==> config.mk <==
export PLATFORM = ihp-sg13g2
export DESIGN_NAME = tdm_demux16_flat
export DESIGN_NICKNAME = d
export VERILOG_FILES = /design/src/rtl/tdm_demux16_if.sv /design/src/rtl/tdm_demux16.sv /design/src/flat_wrapper.sv
export SDC_FILE = /design/constraint.sdc
export NUM_CORES = 1
export LEC_CHECK = 0
export BUFFER_PORTS_ARGS = -buffer_cell sg13g2_buf_2
export CAP_MARGIN = 5
export CELL_PAD_IN_SITES_DETAIL_PLACEMENT = 0
export CELL_PAD_IN_SITES_GLOBAL_PLACEMENT = 2
export CORE_MARGIN = 22
export CORE_UTILIZATION = 30
export CTS_CLUSTER_DIAMETER = 80
export DETAILED_ROUTE_END_ITERATION = 6
export PLACE_DENSITY_LB_ADDON = 0.1
export REMOVE_ABC_BUFFERS = 1
export SYNTH_ARGS = -nofsm -noshare
export SYNTH_HDL_FRONTEND = slang
export SYNTH_SLANG_ARGS = --single-unit
==> constraint.sdc <==
create_clock -name clk -period 1.21 [get_ports clk]
set_input_delay 0.0605 -clock clk [delete_from_list [all_inputs] [get_ports clk]]
set_output_delay 0.0605 -clock clk [all_outputs]
set_load 0.1 [all_outputs]
==> src/rtl/tdm_demux16_if.sv <==
// Serial TDM link bundle: transmit-side slot bits in, parallel frame plus status out.
// master = bit source, slave = demultiplexer.
interface tdm_demux16_if #(
    parameter int SEL_W = 4,
    parameter int N     = 1 << SEL_W
);
    logic             in_valid;
    logic             in_bit;
    logic             in_sync;
    logic [N-1:0]     d_out;
    logic             frame_valid;
    logic [SEL_W-1:0] cur_sel;
    logic             locked;
    logic             sync_err;
    logic             parity_err;

    modport master (
        output in_valid, in_bit, in_sync,
        input  d_out, frame_valid, cur_sel, locked, sync_err, parity_err
    );

    modport slave (
        input  in_valid, in_bit, in_sync,
        output d_out, frame_valid, cur_sel, locked, sync_err, parity_err
    );
endinterface

==> src/rtl/tdm_demux16.sv <==
// Purpose: 16-slot TDM serial-to-parallel demux, frame-sync aligned; TDM_DEMUX_PARITY_EN adds a trailing even-parity bit.
// Latency: frame_valid/d_out 1 cycle after the last accepted bit of a frame; all outputs registered.
// Backpressure: none; in_valid=0 stalls the slot counter and holds all state.
module tdm_demux16 #(
    parameter int SEL_W = 4,
    parameter int N     = 1 << SEL_W
) (
    input  logic          clk,
    input  logic          rst_n,
    tdm_demux16_if.slave  bus
);
    localparam logic [1:0] HUNT = 2'd0;
    localparam logic [1:0] RECV = 2'd1;
`ifdef TDM_DEMUX_PARITY_EN
    localparam logic [1:0] PAR  = 2'd2;
`endif
    localparam logic [SEL_W-1:0] LAST = SEL_W'(N - 1);

    logic [1:0]       state;
    logic [N-1:0]     shadow;
    logic [N-1:0]     d_q;
    logic [SEL_W-1:0] sel;
    logic             fv_q;
    logic             se_q;
    logic [N-1:0]     slot0;

    // A sync bit always starts a fresh frame holding only slot 0.
    assign slot0 = {{(N-1){1'b0}}, bus.in_bit};

`ifdef TDM_DEMUX_PARITY_EN
    logic pe_q;
    assign bus.parity_err = pe_q;
`else
    logic [N-1:0] last_frame;
    assign last_frame     = shadow | {bus.in_bit, {(N-1){1'b0}}};
    assign bus.parity_err = 1'b0;
`endif

    always_ff @(posedge clk or negedge rst_n) begin
        if (!rst_n) begin
            state  <= HUNT;
            shadow <= '0;
            d_q    <= '0;
            sel    <= '0;
            fv_q   <= 1'b0;
            se_q   <= 1'b0;
`ifdef TDM_DEMUX_PARITY_EN
            pe_q   <= 1'b0;
`endif
        end else begin
            fv_q <= 1'b0;
            se_q <= 1'b0;
`ifdef TDM_DEMUX_PARITY_EN
            pe_q <= 1'b0;
`endif
            if (bus.in_valid) begin
                case (state)
                    HUNT: begin
                        if (bus.in_sync) begin
                            shadow <= slot0;
                            sel    <= SEL_W'(1);
                            state  <= RECV;
                        end
                    end
                    RECV: begin
                        if (bus.in_sync && (sel != '0)) begin
                            se_q   <= 1'b1;
                            shadow <= slot0;
                            sel    <= SEL_W'(1);
                        end else if (sel == LAST) begin
`ifdef TDM_DEMUX_PARITY_EN
                            // Slot N-1 goes into the shadow; publication waits for the parity bit.
                            shadow[LAST] <= bus.in_bit;
                            state        <= PAR;
`else
                            d_q    <= last_frame;
                            fv_q   <= 1'b1;
                            shadow <= '0;
                            sel    <= '0;
`endif
                        end else begin
                            shadow[sel] <= bus.in_bit;
                            sel         <= sel + SEL_W'(1);
                        end
                    end
`ifdef TDM_DEMUX_PARITY_EN
                    PAR: begin
                        if (bus.in_sync) begin
                            se_q   <= 1'b1;
                            shadow <= slot0;
                            sel    <= SEL_W'(1);
                        end else begin
                            d_q    <= shadow;
                            fv_q   <= 1'b1;
                            pe_q   <= (^shadow) ^ bus.in_bit;
                            shadow <= '0;
                            sel    <= '0;
                        end
                        state <= RECV;
                    end
`endif
                    default: state <= HUNT;
                endcase
            end
        end
    end

    assign bus.d_out       = d_q;
    assign bus.frame_valid = fv_q;
    assign bus.sync_err    = se_q;
    assign bus.cur_sel     = sel;
    assign bus.locked      = (state != HUNT);

endmodule

==> src/flat_wrapper.sv <==
// flat-port wrapper written by rule: the top's interface ports become plain ports
module tdm_demux16_flat 
#(
    parameter int SEL_W = 4,
    parameter int N     = 1 << SEL_W
)
  (clk, rst_n, bus_in_valid, bus_in_bit, bus_in_sync, bus_d_out, bus_frame_valid, bus_cur_sel, bus_locked, bus_sync_err, bus_parity_err);
  tdm_demux16_if #(.SEL_W(SEL_W), .N(N)) bus_i ();
  input  logic clk;
  input  logic rst_n;
  input wire logic [$bits(bus_i.in_valid)-1:0] bus_in_valid;
  input wire logic [$bits(bus_i.in_bit)-1:0] bus_in_bit;
  input wire logic [$bits(bus_i.in_sync)-1:0] bus_in_sync;
  output wire logic [$bits(bus_i.d_out)-1:0] bus_d_out;
  output wire logic [$bits(bus_i.frame_valid)-1:0] bus_frame_valid;
  output wire logic [$bits(bus_i.cur_sel)-1:0] bus_cur_sel;
  output wire logic [$bits(bus_i.locked)-1:0] bus_locked;
  output wire logic [$bits(bus_i.sync_err)-1:0] bus_sync_err;
  output wire logic [$bits(bus_i.parity_err)-1:0] bus_parity_err;
  assign bus_i.in_valid = bus_in_valid;
  assign bus_i.in_bit = bus_in_bit;
  assign bus_i.in_sync = bus_in_sync;
  assign bus_d_out = bus_i.d_out;
  assign bus_frame_valid = bus_i.frame_valid;
  assign bus_cur_sel = bus_i.cur_sel;
  assign bus_locked = bus_i.locked;
  assign bus_sync_err = bus_i.sync_err;
  assign bus_parity_err = bus_i.parity_err;
  tdm_demux16 #(.SEL_W(SEL_W), .N(N)) u_core (.clk(clk), .rst_n(rst_n), .bus(bus_i));
endmodule
==> flow_metrics.env, run 1 <==
export IMPL_portBuffers=27
export IMPL_power_leakage_uw=0.415
export IMPL_r2r_worst_path_cells=6
export IMPL_yosysTopAreaCellShare_pct=58.9
export IMPL_area_delta_synth_final_pct=15.4
export IMPL_finalHoldViolations=0
export IMPL_ir_drop_mv=4.75
export IMPL_cp_top_family="compound AO/OA/AOI/OAI gates"
export IMPL_clock_skew_ns=0.00693
export IMPL_fin_crit_sh_pct=90.9
export IMPL_fp_coreArea_sq_mm=0.0100
export IMPL_clockBufferDepth=2
export IMPL_cp_cell_sequence="nand3_1 -> buf_4 -> nor2_1 -> a21o_1 -> buf_4 -> o21ai_1"
export IMPL_ys_warn_count=1
export IMPL_fill_cells=656
export IMPL_startpoint_type="register"
export IMPL_die_h_microns=147
export IMPL_synth_comb_area_leader="simple AND/OR/NAND/NOR gates"
export IMPL_via_per_inst=6.13
export IMPL_fmax_ghz=0.910
export IMPL_drc_errors=0
export IMPL_placed_area_sq_mm=0.00348
export IMPL_ys_seq_area_share_pct=58.9
export IMPL_metal2_usage_pct=9.88
export IMPL_grt_antenna_before_repair=0
export IMPL_diodes=0
export IMPL_synth_mux_area_share_pct=10.2
export IMPL_p_total_uw=3080
export IMPL_design_area_sq_mm=0.00365
export IMPL_grt_overflow=0
export IMPL_ys_types=25
export IMPL_initial_core_util_pct=31.5
export IMPL_ys_ff_latch=38
export IMPL_timing_final_crit_period_ns=1.10
export IMPL_synth_xor_area_share_pct=0.459
export IMPL_placementRows=26
export IMPL_path_class="reg2reg"
export IMPL_setup_viol=0
export IMPL_clock_latency_ns=0.23
export IMPL_critical_path_max_stage_delay_ns=0.26
export IMPL_grt_pass1_wl_microns=9370
export IMPL_rsz0062_at_grt="no"
export IMPL_nets=220
export IMPL_power_density_mw_per_mm2=844
export IMPL_synth_compound_area_share_pct=11.9
export IMPL_synthSimpleGateAreaFrac_pct=13.7
export IMPL_htreeDepth=3
export IMPL_cp_end_kind="register"
export IMPL_synth_avg_cell_area_sq_um=19.8
export IMPL_drive_gt1_share_pct=24.2
export IMPL_grt_util_metal4_pct=0
export IMPL_routabilityCongestion=0.489
export IMPL_multiInputGateArea_sq_mm=0.00116
export IMPL_grt_max_degree=9
export IMPL_wl_per_cell_microns=28.4
export IMPL_hold_path_class="in2reg"
export IMPL_cp_slowest_cell="dfrbpq_1"
export IMPL_cp_data_required_time_ns=1.31
export IMPL_regArea_sq_mm=0.00186
export IMPL_ant_nets=0
export IMPL_cts_root_buf="buf_4"
export IMPL_cts_sinks=38
export IMPL_cp_max_fo=8
export IMPL_worstReg2RegEnd="u_core.shadow[11]$_DFFE_PN0P_"
export IMPL_path_depth=6
export IMPL_worstPathArrival_ns=1.20
export IMPL_yosys_area_top_type="dfrbpq_1"
export IMPL_drt_total_wl_microns=6100
export IMPL_path_common_cell="buf_4"
export IMPL_die_area_sq_mm=0.0215
export IMPL_cts_buffers=9
export IMPL_hpwl_microns=4790
export IMPL_die_w_microns=147
export IMPL_synth_area_leaders="dfrbpq_1 (59%), o21ai_1 (9.8%), mux2_1 (5.7%), mux2_2 (4.4%), nand3_1 (3.7%)"
export IMPL_path_clk_slew_ns=0.04
export IMPL_drt_iter0_drc=50
export IMPL_synth_cells=160
export IMPL_rr_startpoint="u_core.bus.cur_sel[1]$_DFFE_PN0P_"
export IMPL_vias=1319
export IMPL_first_global_vias=1417
export IMPL_drt_pass1_iterations=4
export IMPL_ios=29
export IMPL_postLayoutCoreUtil_pct=36.3
export IMPL_taps=0
export IMPL_final_max_slew_viol_count=0
export IMPL_setup_tns_final_ns=0
export IMPL_grt_use_metal3_pct=6.95
export IMPL_top_usage_layer="Metal2"
export IMPL_path_buf_inv=2
export IMPL_hold_buffers=0
export IMPL_critPathLaunch="u_core.bus.cur_sel[1]$_DFFE_PN0P_"
export IMPL_grt_util_all_layers_pct=4.12
export IMPL_cp_endpoint="u_core.shadow[11]$_DFFE_PN0P_"
export IMPL_cap_violations=0
export IMPL_tritoncts="done"
export IMPL_worst_pin_slew_ns=0.302
export IMPL_syn_area_sq_mm=0.00316
export IMPL_outcome="complete, no violations"
export IMPL_drv_fanout=0
export IMPL_rrSetupSlack_ns=0.11
export IMPL_slew_headroom_pct=87.9
[placed cells by master, fill, tap and decap left out, types with 2 or more instances in the layout]
cell type | netlist | final
a21oi_1 | 5 | 5
buf_2 | 0 | 32
nand3b_1 | 3 | 3
nor2b_1 | 4 | 4
mux2_2 | 7 | 7
nand2_1 | 11 | 11
buf_1 | 4 | 18
or2_1 | 2 | 2
buf_4 | 1 | 11
o21ai_1 | 34 | 34
dfrbpq_1 | 38 | 38
nor3_1 | 2 | 2
nand2b_1 | 3 | 3
nand3_1 | 13 | 13
inv_1 | 6 | 8
mux2_1 | 10 | 10
nor2_1 | 5 | 5
[metrics by stage]
stage	hold WS, ns	worst slack (ns)	cells
2_1_floorplan	0.139	-0.525	152
3_3_place_gp	0.271	0.102	203
3_5_place_dp	0.270	0.0814	203
4_1_cts	0.0299	0.0678	214
5_1_grt	0.0286	0.00204	215
6_report	0.0391	0.111	215
[cell usage after synthesis]
| cell | number |
|---|---|
| nand2_1 | 11 |
| nor2_1 | 5 |
| mux2_2 | 7 |
| or2_1 | 2 |
| dfrbpq_1 | 38 |
| o21ai_1 | 34 |
| xnor2_1 | 1 |
| nor3_2 | 1 |
| mux2_1 | 10 |
| nand2b_1 | 3 |
| buf_4 | 1 |
| a21oi_1 | 5 |
| nor2b_1 | 4 |
| tielo | 1 |
| buf_1 | 4 |
| nor4_1 | 2 |
| buf_8 | 3 |
| nand3_1 | 13 |
| inv_1 | 6 |
| a22oi_1 | 1 |
| nor3_1 | 2 |
| a21o_1 | 1 |
| nand3b_1 | 3 |
| and2_1 | 1 |
| or4_1 | 1 |
[worst reg2reg max path: cells and delay by family, from the launching register on]
kind | cells | stage delay, ns
AND/OR/NAND/NOR | 2 | 0.19
flip-flops | 1 | 0.26
buffers and inverters | 2 | 0.26
AO/OA/AOI/OAI | 2 | 0.28
[state kept, by name, summed over array words and instances, names as in the netlist]
| signal | cells |
|---|---|
| u_core.bus.frame_valid | 1 |
| u_core.shadow | 15 |
| u_core.bus.sync_err | 1 |
| u_core.bus.d_out | 16 |
| u_core.state | 1 |
| u_core.bus.cur_sel | 4 |
[repair_timing]
item                       4_1_cts  5_1_grt
setup endpoints to repair        0       21
setup buffers                    0        1
resized for setup                0        1
[cells by family after synthesis]
kind of cell,Yosys count
compound gates,41
xor+xnor,1
buf+inv,14
flops,38
mux,17
other cells,1
simple gates,48
[layer usage]
| layer | vias to the layer above | wire [microns] | share of wire (%) |
|---|---|---|---|
| Metal3 | 17 | 2880 | 47 |
| Metal1 | 700 | - | - |
| Metal5 | - | 0 | 0 |
| Metal2 | 602 | 3150 | 52 |
| Metal4 | 0 | 77 | 1.3 |
[layout make-up]
| type | count | share of cell area (%) |
|---|---|---|
| Clock buffer | 9 | 3.58 |
| Clock inverter | 2 | 0.298 |
| Inverter | 6 | 0.895 |
| Multi-Input combinational cell | 107 | 31.7 |
| Sequential cell | 38 | 51.0 |
| Tie cell | 1 | 0.199 |
| Timing Repair Buffer | 52 | 12.3 |
[where the power goes]
part	switching, uW	internal, uW	total [uW]
registers	65.2	1850	1920
logic	442	169	611
clock network	275	277	552
[worst min-delay path by stage]
| stage | startpoint | to | cells after the start |
|---|---|---|---|
| 2_1_floorplan | bus_in_valid | u_core.bus.cur_sel[2]$_DFFE_PN0P_ | 1 |
| 3_5_place_dp | bus_in_valid | u_core.bus.cur_sel[2]$_DFFE_PN0P_ | 2 |
| 5_1_grt | bus_in_valid | u_core.bus.cur_sel[2]$_DFFE_PN0P_ | 2 |
| 4_1_cts | bus_in_valid | u_core.bus.cur_sel[2]$_DFFE_PN0P_ | 2 |
| 3_3_place_gp | bus_in_valid | u_core.bus.cur_sel[2]$_DFFE_PN0P_ | 2 |
| 6_report | bus_in_valid | u_core.bus.cur_sel[2]$_DFFE_PN0P_ | 2 |
Power figures use the tool's default switching activity.
==> run 2, diff against run 1 <==
- REMOVE_ABC_BUFFERS: 1 -> default
==> flow_metrics.env, run 2 (synthesis results as in run 1) <==
export IMPL_rsz0062_at_grt="no"
export IMPL_die_area_sq_mm=0.0215
export IMPL_grt_pass1_wl_microns=9710
export IMPL_drive_gt1_share_pct=25.1
export IMPL_outcome="complete, no violations"
export IMPL_final_max_slew_viol_count=0
export IMPL_drc_errors=0
export IMPL_layout_commonest_cell="o21ai_1"
export IMPL_hold_depth=2
export IMPL_worstPathArrival_ns=1.22
export IMPL_drt_pass1_iterations=4
export IMPL_worstReg2RegEnd="u_core.bus.d_out[15]$_DFFE_PN0P_"
export IMPL_power_leakage_uw=0.413
export IMPL_via_per_inst=6.06
export IMPL_clock_latency_ns=0.23
export IMPL_slew_headroom_pct=88.8
export IMPL_rrSetupSlack_ns=0.11
export IMPL_cts_root_buf="buf_4"
export IMPL_critical_path_max_stage_delay_ns=0.21
export IMPL_ios=29
export IMPL_grt_max_degree=9
export IMPL_ir_drop_mv=7.82
export IMPL_rr_startpoint="u_core.bus.cur_sel[2]$_DFFE_PN0P_"
export IMPL_power_density_mw_per_mm2=858
export IMPL_htreeDepth=3
export IMPL_path_class="reg2reg"
export IMPL_cp_data_required_time_ns=1.32
export IMPL_setup_viol=0
export IMPL_multiInputGateArea_sq_mm=0.00116
export IMPL_cp_cell_sequence="nand3_1 -> nor3_2 -> buf_1 -> mux2_2"
export IMPL_area_delta_synth_final_pct=16.4
export IMPL_mostFrequentLayoutCells="o21ai_1 (34), dfrbpq_1 (33), buf_2 (31), buf_1 (24), nand3_1 (13)"
export IMPL_hpwl_microns=4810
export IMPL_whs_ns=0.0456
export IMPL_cap_violations=0
export IMPL_placed_area_sq_mm=0.00348
export IMPL_placementRows=26
export IMPL_portBuffers=27
export IMPL_tritoncts="done"
export IMPL_first_global_vias=1485
export IMPL_fill_cells=658
export IMPL_drt_total_wl_microns=6240
export IMPL_cp_max_fo=5
export IMPL_r2r_worst_path_cells=4
export IMPL_cp_slowest_cell="dfrbpq_2"
export IMPL_grt_antenna_before_repair=0
export IMPL_grt_util_all_layers_pct=4.25
export IMPL_hold_path_class="in2reg"
export IMPL_postLayoutCoreUtil_pct=36.6
export IMPL_path_clk_slew_ns=0.04
export IMPL_die_h_microns=147
export IMPL_drv_fanout=0
export IMPL_diodes=0
export IMPL_fmax_ghz=0.906
export IMPL_routabilityCongestion=0.489
export IMPL_hp_start="bus_in_valid"
export IMPL_worst_pin_slew_ns=0.282
export IMPL_hold_buffers=0
export IMPL_taps=0
export IMPL_clockBufferDepth=2
export IMPL_clock_skew_ns=0.00744
export IMPL_vias=1327
export IMPL_finalHoldViolations=0
export IMPL_syn_num_nets=165
export IMPL_timing_final_crit_period_ns=1.10
export IMPL_initial_core_util_pct=31.5
export IMPL_die_w_microns=147
export IMPL_startpoint_type="register"
export IMPL_worstHoldEndpoint="u_core.bus.cur_sel[2]$_DFFE_PN0P_"
export IMPL_cts_sinks=38
export IMPL_nets=219
export IMPL_design_area_sq_mm=0.00368
export IMPL_grt_overflow=0
export IMPL_drt_iter0_drc=32
export IMPL_fp_coreArea_sq_mm=0.0100
export IMPL_cts_buffers=9
export IMPL_ant_nets=0
export IMPL_regArea_sq_mm=0.00187
export IMPL_largest_reg_flops=16
export IMPL_fin_crit_sh_pct=91.2
export IMPL_cp_end_kind="register"
export IMPL_wl_per_cell_microns=28.5
==> run 2: worst max path at each step <==
stage | from | endpoint
4_1_cts | u_core.bus.cur_sel[3]$_DFFE_PN0P_ | u_core.bus.d_out[5]$_DFFE_PN0P_
3_5_place_dp | u_core.bus.cur_sel[3]$_DFFE_PN0P_ | u_core.bus.d_out[6]$_DFFE_PN0P_
2_1_floorplan | u_core.state[0]$_DFFE_PN0P_ | u_core.bus.d_out[0]$_DFFE_PN0P_
5_1_grt | u_core.bus.cur_sel[2]$_DFFE_PN0P_ | u_core.shadow[12]$_DFFE_PN0P_
6_report | u_core.bus.cur_sel[2]$_DFFE_PN0P_ | u_core.bus.d_out[15]$_DFFE_PN0P_
3_3_place_gp | u_core.bus.cur_sel[3]$_DFFE_PN0P_ | u_core.bus.d_out[5]$_DFFE_PN0P_
==> run 2: layer usage <==
metal   routed length (microns)  GRT usage [%]  vias up
Metal4                       48              0        0
Metal1                        -              -      707
Metal5                        0              0        -
Metal3                     2980           7.54       12
Metal2                     3210           9.68      608
==> run 2: what timing repair did <==
action,in CTS,in global routing
gates resized for setup,0,4
setup buffers,0,0
setup endpoints to repair,0,15
==> run 2: final cells by class <==
cell class,count,share of cell area (%)
Multi-Input combinational cell,107,31.5
Inverter,6,0.888
Sequential cell,38,50.8
Clock inverter,2,0.296
Tie cell,1,0.197
Clock buffer,14,4.54
Timing Repair Buffer,51,11.8
==> run 2: worst max-delay path, delay by kind of cell, from the launching register on <==
| family | cells | cell delay, ns |
|---|---|---|
| mux | 1 | 0.20 |
| flops | 1 | 0.21 |
| simple gates | 2 | 0.40 |
| buf+inv | 1 | 0.17 |
==> run 2: per-stage QoR <==
step           total power (uW)  setup TNS [ns]  instances  setup slack, ns
6_report                   3160               0        219            0.106
5_1_grt                    3310               0        219           0.0184
4_1_cts                    3180               0        219           0.0129
3_5_place_dp               2550               0        203           0.0246
3_3_place_gp               2550               0        203           0.0325
2_1_floorplan              2370           -1.79        160           -0.130
==> run 2: power breakdown <==
group	total, uW	internal, uW	switching (uW)
combinational	616	165	451
sequential	1910	1860	55.8
clock	625	324	301
total	3160	2350	808
==> run 3, diff against run 2 <==
- CAP_MARGIN: 5 -> 20
- CORE_UTILIZATION: 30 -> 35
==> flow_metrics.env, run 3 (synthesis results as in run 1) <==
export IMPL_outcome="complete, no violations"
export IMPL_first_global_vias=1432
export IMPL_finalHoldViolations=0
export IMPL_cp_top_family="compound AO/OA/AOI/OAI gates"
export IMPL_nets=220
export IMPL_power_leakage_uw=0.323
export IMPL_wl_per_cell_microns=27.6
export IMPL_hold_path_class="in2reg"
export IMPL_power_density_mw_per_mm2=850
export IMPL_place_ws_ns=0.0511
export IMPL_routabilityCongestion=0.494
export IMPL_path_class="reg2reg"
export IMPL_ir_drop_mv=7.12
export IMPL_slew_headroom_pct=91.2
export IMPL_wl_metal2_microns=3260
export IMPL_critical_path_max_stage_delay_ns=0.22
export IMPL_fin_crit_sh_pct=91.0
export IMPL_vias=1334
export IMPL_drt_iter0_drc=58
export IMPL_area_delta_synth_final_pct=16.8
export IMPL_timing_final_crit_period_ns=1.10
export IMPL_hpwl_microns=4680
export IMPL_grt_pass1_wl_microns=9410
export IMPL_drt_total_wl_microns=6070
export IMPL_initial_core_util_pct=36.9
export IMPL_intPower_uw=2340
export IMPL_drive_gt1_share_pct=24.1
export IMPL_fmax_ghz=0.908
export IMPL_fp_coreArea_sq_mm=0.00858
export IMPL_cp_max_fo=8
export IMPL_cts_root_buf="buf_4"
export IMPL_ios=29
export IMPL_switching_share_pct=25.4
export IMPL_dp_cells=201
export IMPL_startpoint_type="register"
export IMPL_p_comb_share_pct=19.3
export IMPL_path_clk_slew_ns=0.04
export IMPL_die_w_microns=139
export IMPL_grt_overflow=0
export IMPL_via_per_inst=6.06
export IMPL_placed_area_sq_mm=0.00348
export IMPL_clockBufferDepth=2
export IMPL_route_metal3_wl_microns=2740
export IMPL_taps=0
export IMPL_worst_pin_slew_ns=0.221
export IMPL_cp_end_kind="register"
export IMPL_cts_buffers=9
export IMPL_p_seq_share_pct=61.1
export IMPL_drt_pass1_iterations=4
export IMPL_die_h_microns=139
export IMPL_setup_slack_ns=0.108
export IMPL_htreeDepth=3
export IMPL_setup_viol=0
export IMPL_final_cells=220
export IMPL_switching_power_uw=796
export IMPL_design_area_sq_mm=0.00369
export IMPL_rsz0062_at_grt="no"
export IMPL_grt_max_degree=9
export IMPL_clock_latency_ns=0.23
export IMPL_portBuffers=27
export IMPL_final_max_slew_viol_count=0
export IMPL_cts_sinks=38
export IMPL_grt_antenna_before_repair=0
export IMPL_cap_violations=0
export IMPL_die_area_sq_mm=0.0193
export IMPL_drc_errors=0
export IMPL_largest_reg_flops=16
export IMPL_ant_nets=0
export IMPL_clock_skew_ns=0.00595
export IMPL_placementRows=24
export IMPL_syn_num_nets=165
export IMPL_layout_commonest_cell="o21ai_1"
export IMPL_cp_cell_sequence="nor4_1 -> a21oi_1 -> a21o_1 -> buf_1 -> o21ai_1"
export IMPL_wl_metal4_microns=78
export IMPL_pwr_share_clk_pct=19.6
export IMPL_cp_data_required_time_ns=1.31
export IMPL_grt_util_all_layers_pct=4.55
export IMPL_cp_slowest_cell="dfrbpq_2"
export IMPL_diodes=0
export IMPL_tritoncts="done"
export IMPL_path_buf_inv=1
export IMPL_worstPathArrival_ns=1.21
export IMPL_mostFrequentLayoutCells="o21ai_1 (34), dfrbpq_1 (33), buf_2 (28), buf_1 (27), nand3_1 (13)"
export IMPL_drv_fanout=0
[run 3: layout make-up]
| cell class | instances | area [sq um] |
|---|---|---|
| repair buffers | 52 | 452 |
| tie cells | 1 | 7.26 |
| inverters | 6 | 32.7 |
| fillers | 525 | 4890 |
| clock inverters | 2 | 10.9 |
| multi-input cells | 107 | 1150 |
| flip-flops and latches | 38 | 1870 |
| clock buffers | 14 | 167 |
[run 3: final timing paths]
path	depth (start not counted)	slack, ns	start	end
max reg2reg	5	0.11	u_core.bus.cur_sel[0]$_DFFE_PN0P_	u_core.shadow[5]$_DFFE_PN0P_
min	2	0.03	bus_in_valid	u_core.bus.cur_sel[2]$_DFFE_PN0P_
max	5	0.11	u_core.bus.cur_sel[0]$_DFFE_PN0P_	u_core.shadow[5]$_DFFE_PN0P_
min in group asynchronous	1	0.07	rst_n	u_core.state[0]$_DFFE_PN0P_
min reg2reg	2	0.30	u_core.shadow[9]$_DFFE_PN0P_	u_core.shadow[9]$_DFFE_PN0P_
max in group asynchronous	2	0.85	rst_n	u_core.bus.d_out[10]$_DFFE_PN0P_
[run 3: through the flow]
step | total power [uW] | setup TNS (ns) | hold WS (ns) | utilization, %
6_report | 3140 | 0 | 0.0331 | 43.0
5_1_grt | 3280 | 0 | 0.0180 | 43.0
4_1_cts | 3160 | 0 | 0.0235 | 42.6
3_5_place_dp | 2540 | 0 | 0.274 | 40.6
3_3_place_gp | 2540 | 0 | 0.266 | 40.6
2_1_floorplan | 2370 | -1.79 | 0.139 | -
[run 3: per-layer routing]
metal / up-vias / share of wire, % / track usage [%]
Metal5: - / 0 / 0
Metal4: 0 / 1.3 / 0
Metal3: 13 / 45 / 7.34
Metal2: 617 / 54 / 11.3
Metal1: 704 / - / -
[run 3: power by group through the flow]
stage | logic [uW] | registers (uW) | clock network, uW
floorplan | 266 | 2100 | 0
global placement | 604 | 1930 | 0
detailed placement | 602 | 1940 | 0
CTS | 605 | 1920 | 634
global route | 655 | 1920 | 700
finish | 607 | 1920 | 614
[run 3: what timing repair did]
| item | CTS | global route |
|---|---|---|
| hold buffers | 0 | 0 |
| setup buffers | 0 | 3 |
| setup endpoints to repair | 0 | 16 |
| gates resized for setup | 0 | 1 |
